## src/rtl/exp_pkg.sv

```systemverilog
// Types and constants shared between range reduction and the exp series stage.
package exp_pkg;

  localparam int unsigned FRAC_BITS = 16;
  localparam int unsigned LN2_Q     = 45426;  // ln2 in Q0.16
  localparam int unsigned INV_LN2_Q = 94548;  // 1/ln2 in Q1.16

  typedef logic signed [23:0] fixed_t;   // Q8.16
  typedef logic signed [8:0]  exp_k_t;   // integer exponent k
  typedef logic signed [41:0] prod_t;    // x * INV_LN2_Q, Q.32

  typedef struct packed {
    fixed_t x;
    prod_t  p;
  } s1_t;

  typedef struct packed {
    exp_k_t k;
    fixed_t r;
  } s2_t;

endpackage

```

## src/rtl/exp_range_reduce_pipe_stage.sv

```systemverilog
// Generic valid/ready register slice: loads when empty or when being drained.
module pipe_stage #(
  parameter int unsigned WIDTH = 8
) (
  input  logic             clk,
  input  logic             rst_n,
  input  logic             in_valid,
  output logic             in_ready,
  input  logic [WIDTH-1:0] in_data,
  output logic             out_valid,
  input  logic             out_ready,
  output logic [WIDTH-1:0] out_data
);

  logic             valid;
  logic [WIDTH-1:0] data;

  assign in_ready  = !valid || out_ready;
  assign out_valid = valid;
  assign out_data  = data;

  // Slice register: capture new data whenever the slot is free or emptying.
  always_ff @(posedge clk or negedge rst_n) begin
    if (!rst_n) begin
      valid <= 1'b0;
      data  <= '0;
    end else if (in_ready) begin
      valid <= in_valid;
      if (in_valid) begin
        data <= in_data;
      end
    end
  end

endmodule

```

## src/rtl/exp_range_reduce.sv

```systemverilog
// Range reduction for exp(X): X = k*ln2 + r, k = round(X/ln2), two-stage pipeline.
module exp_range_reduce #(
  parameter int unsigned FRAC_BITS = 16,
  parameter int unsigned INT_BITS  = 8
) (
  input  logic                                clk,
  input  logic                                rst_n,
  input  logic                                in_valid,
  output logic                                in_ready,
  input  logic signed [INT_BITS+FRAC_BITS-1:0] in_x,
  output logic                                out_valid,
  input  logic                                out_ready,
  output logic signed [8:0]                   out_k,
  output logic signed [INT_BITS+FRAC_BITS-1:0] out_r
);

  import exp_pkg::*;

  s1_t  s1_d;
  s1_t  s1_q;
  s2_t  s2_d;
  s2_t  s2_q;
  logic s1_valid;
  logic s2_ready;

  // Stage 1 input: full-width product x * (1/ln2), kept in Q.32.
  always_comb begin
    s1_d   = '0;
    s1_d.x = in_x;
    s1_d.p = prod_t'(in_x) * prod_t'(INV_LN2_Q);
  end

  // Stage 2 input: round-half-up k, then remainder r = x - k*ln2 at full width.
  always_comb begin
    s2_d   = '0;
    s2_d.k = exp_k_t'((s1_q.p + (prod_t'(1) <<< 31)) >>> 32);
    s2_d.r = fixed_t'(prod_t'(s1_q.x) - prod_t'(s2_d.k) * prod_t'(LN2_Q));
  end

  pipe_stage #(.WIDTH($bits(s1_t))) u_s1 (
    .clk       (clk),
    .rst_n     (rst_n),
    .in_valid  (in_valid),
    .in_ready  (in_ready),
    .in_data   (s1_d),
    .out_valid (s1_valid),
    .out_ready (s2_ready),
    .out_data  (s1_q)
  );

  pipe_stage #(.WIDTH($bits(s2_t))) u_s2 (
    .clk       (clk),
    .rst_n     (rst_n),
    .in_valid  (s1_valid),
    .in_ready  (s2_ready),
    .in_data   (s2_d),
    .out_valid (out_valid),
    .out_ready (out_ready),
    .out_data  (s2_q)
  );

  assign out_k = s2_q.k;
  assign out_r = s2_q.r;

endmodule

```

## config.mk

```make
export PLATFORM = asap7
export DESIGN_NAME = exp_range_reduce
export DESIGN_NICKNAME = d
export VERILOG_FILES = /design/src/rtl/exp_pkg.sv /design/src/rtl/exp_range_reduce_pipe_stage.sv /design/src/rtl/exp_range_reduce.sv
export SDC_FILE = /design/constraint.sdc
export NUM_CORES = 1
export LEC_CHECK = 0
export BUFFER_PORTS_ARGS = -buffer_cell BUFx2_ASAP7_75t_R
export CORE_ASPECT_RATIO = 0.5
export CORE_MARGIN = 1
export CORE_UTILIZATION = 50
export CORNER = WC
export CTS_CLUSTER_DIAMETER = 5
export DETAILED_ROUTE_END_ITERATION = 16
export GPL_ROUTABILITY_DRIVEN = 0
export PLACE_DENSITY = 0.71
export SLEW_MARGIN = 10
export SYNTH_ARGS = -nofsm -noshare
export SYNTH_HDL_FRONTEND = slang
export SYNTH_SLANG_ARGS = --single-unit
```

## constraint.sdc

```tcl
# times in ps, capacitances in fF
create_clock -name clk -period 1470 [get_ports clk]
set_clock_uncertainty 10 [all_clocks]
set_input_delay 73.5 -clock clk [delete_from_list [all_inputs] [get_ports clk]]
set_output_delay 73.5 -clock clk [all_outputs]
set_load 0.5 [all_outputs]
```

==> out/results.ini <==
[finish]
final_nets = 1995
layout-drive-gt1-share_pct = 42.3
area_delta_synth_final_pct = 9.36
diodes = 0

[yosys]
ys_types = 48
synthTopCellsByArea = FAx1, XNOR2x2, DFFASRHQNx1, AO21x1, NAND2x1
synth_area_sq_um = 200
synth_cells = 1620
synth-warning-count = 1
netlist_top_cells_count = INVx1, XNOR2x2, FAx1
ys.flop_type = DFFASRHQNx1
synth_top_area_cell = FAx1
seq_area_frac_synth_pct = 12.9
avgSynthCellArea_sq_um = 0.123
synthArstFlopShare_pct = 100
synth.ff_latch_count = 68
synth.most_common_cell = INVx1
synth.top_cell.area_share_pct = 14.5

[setup_path]
required_ps = 1504
reg2reg_slack_ps = -34
crit_type = reg -> reg
crit_path_max_fanout = 6
crit_top_cell = OR4x1
cp-start-kind = flop
r2r-end = u_s2.out_data[23]
cp_slowest_stage_delay_ps = 100
end_kind = flop
worst_ep_arrival_time_ps = 1539
r2r_cells = 26
slowest_stage = FAx1
reg2reg_from = u_s1.out_data[33]

[run_status]
violations = setup timing
status = finished with violations

[timing]
fin_crit_ps = 1504
finalCritPeriodShare_pct = 102
rsz0062_at_grt = true
finalHoldViolations = 0
worstMarginPinSlew_ps = 245
slew_violations = 0
setup_ws_ps = -34.4
timing.slew.headroom_pct = 23.4
fmax_ghz = 0.665
setup_viol = 1

[cts]
clockRootBuffer = BUFx8
clkLatencyLatePin_ps = 79
htree_levels = 3
cts_tree = built
cts_buffers = 9
cts.sinks = 68
clk_pin_slew_worst_paths_ps = 27
cts_buffer_depth = 2

[grt]
grt_use_m4_pct = 1.03
gr-total-overflow = 0
m3_usage_pct = 22.1
grtUsageTotal_pct = 10.3
globalRoutem2Util_pct = 24.8
grt_max_degree = 37
grt_pass1_wl_microns = 6650
grt.busiest_layer = M2
grt_pass1_vias = 13600

[route]
vias = 14700
ant_nets = 0
drc = 0
wl_per_cell_microns = 2.10
finalWirelength_microns = 4110
via_per_inst = 7.51
drtIter0Drc = 422
firstDrtPassIters = 6

[placed_design]
pre_cts_slack_ps = -29.2
io_buffer_count = 62
hpwl_microns = 3450

[floorplanning]
coreArea_sq_um = 397
die-height_microns = 16.1
start_util_pct = 50.4
rows = 52
die_area_sq_um = 489
die_w_microns = 30.3
io_pins = 63

[hold_path]
hp-class = in -> async

[run]
cap_violations = 0

worst max-delay path, delay by kind of cell, from the launching register on:
kind / cells / cell delay (ps)
simple gates: 14 / 686
fa+ha+maj: 3 / 261
buf+inv: 2 / 82
xor+xnor: 3 / 140
compound gates: 4 / 194
flops: 1 / 93
placed cells by master, fill, tap and decap left out, types with 52 or more instances in the layout:
cell type | Yosys | routed
INVx1 | 199 | 193
BUFx2 | 67 | 192
XNOR2x2 | 172 | 172
FAx1 | 142 | 142
AO21x1 | 126 | 126
NAND2x1 | 125 | 124
AND2x2 | 97 | 95
AND3x1 | 72 | 70
DFFASRHQNx1 | 68 | 68
TIEHIx1 | 1 | 68
XOR2x2 | 65 | 65
OA21x2 | 56 | 56
OR3x1 | 52 | 52
registers in the layout, summed over array words and instances, names as in the netlist:
signal / count
u_s1.out_valid: 1
u_s2.out_valid: 1
u_s1.out_data: 33
u_s2.out_data: 33
metrics by stage:
step | setup TNS (ps) | instances | utilization, % | hold slack [ps] | instance area (sq um)
final | -34.4 | 1961 | 55.2 | 9.59 | 219
after global routing | -167 | 1961 | 55.2 | 9.41 | 219
after CTS | -33.4 | 1956 | 55.1 | 10.4 | 218
after detailed placement | -58.0 | 1937 | 54.4 | 86.1 | 216
after global placement | -27.3 | 1937 | 54.4 | 85.0 | 216
after floorplan | -581 | 1687 | - | 35.3 | 203
how the worst max path moves through the flow:
stage,start,end,slack [ps],depth (start not counted)
after detailed placement,u_s1.out_data[37],u_s2.out_data[23],-29,27
final,u_s1.out_data[33],u_s2.out_data[23],-34,26
after floorplan,u_s1.out_data[34],u_s2.out_data[23],-154,30
after global placement,u_s1.out_data[32],u_s2.out_data[23],-24,27
after global routing,u_s1.out_data[33],u_s2.out_data[23],-76,26
after CTS,u_s1.out_data[32],u_s2.out_data[23],-33,27
timing repair:
| item | in CTS | in global routing |
|---|---|---|
| setup buffers | 2 | 5 |
| hold buffers | 1 | 0 |
| pin swaps | 1 | 5 |
| gates resized for setup | 0 | 4 |
| hold endpoints to repair | 1 | 0 |
| endpoints found under the setup margin | 2 | 5 |
final cells by class:
cell class / instances / area (sq um)
inverter: 201 / 8.97
tie: 68 / 2.97
fill: 2189 / 178
tap: 131 / 3.82
clock inverter: 7 / 0.948
clock buffer: 9 / 1.57
sequential: 68 / 25.8
multi-input combinational: 1271 / 159
timing repair buffer: 206 / 15.4
routing by layer:
layer | vias up | wire [microns]
M1 | 5456 | -
M2 | 8387 | 1560
M3 | 794 | 2110
M4 | 99 | 354
M5 | 0 | 89
M6 | 0 | 0
M7 | - | 0
cells by family (layout without fill, tap and decap cells):
group,count (synthesis),in the layout,synth area share [%]
flip-flops,68,68,12.9
adder cells (fa/ha/maj),189,189,17.6
buffers and inverters,280,423,7.56
XOR/XNOR,238,238,19.1
other,1,68,0.0219
AND/OR/NAND/NOR,502,502,23.1
AO/OA/AOI/OAI,342,342,19.8
Power is left out: the tool's default activity adds up to more than one toggle a clock period on the data nets, which glitch-free logic cannot reach.
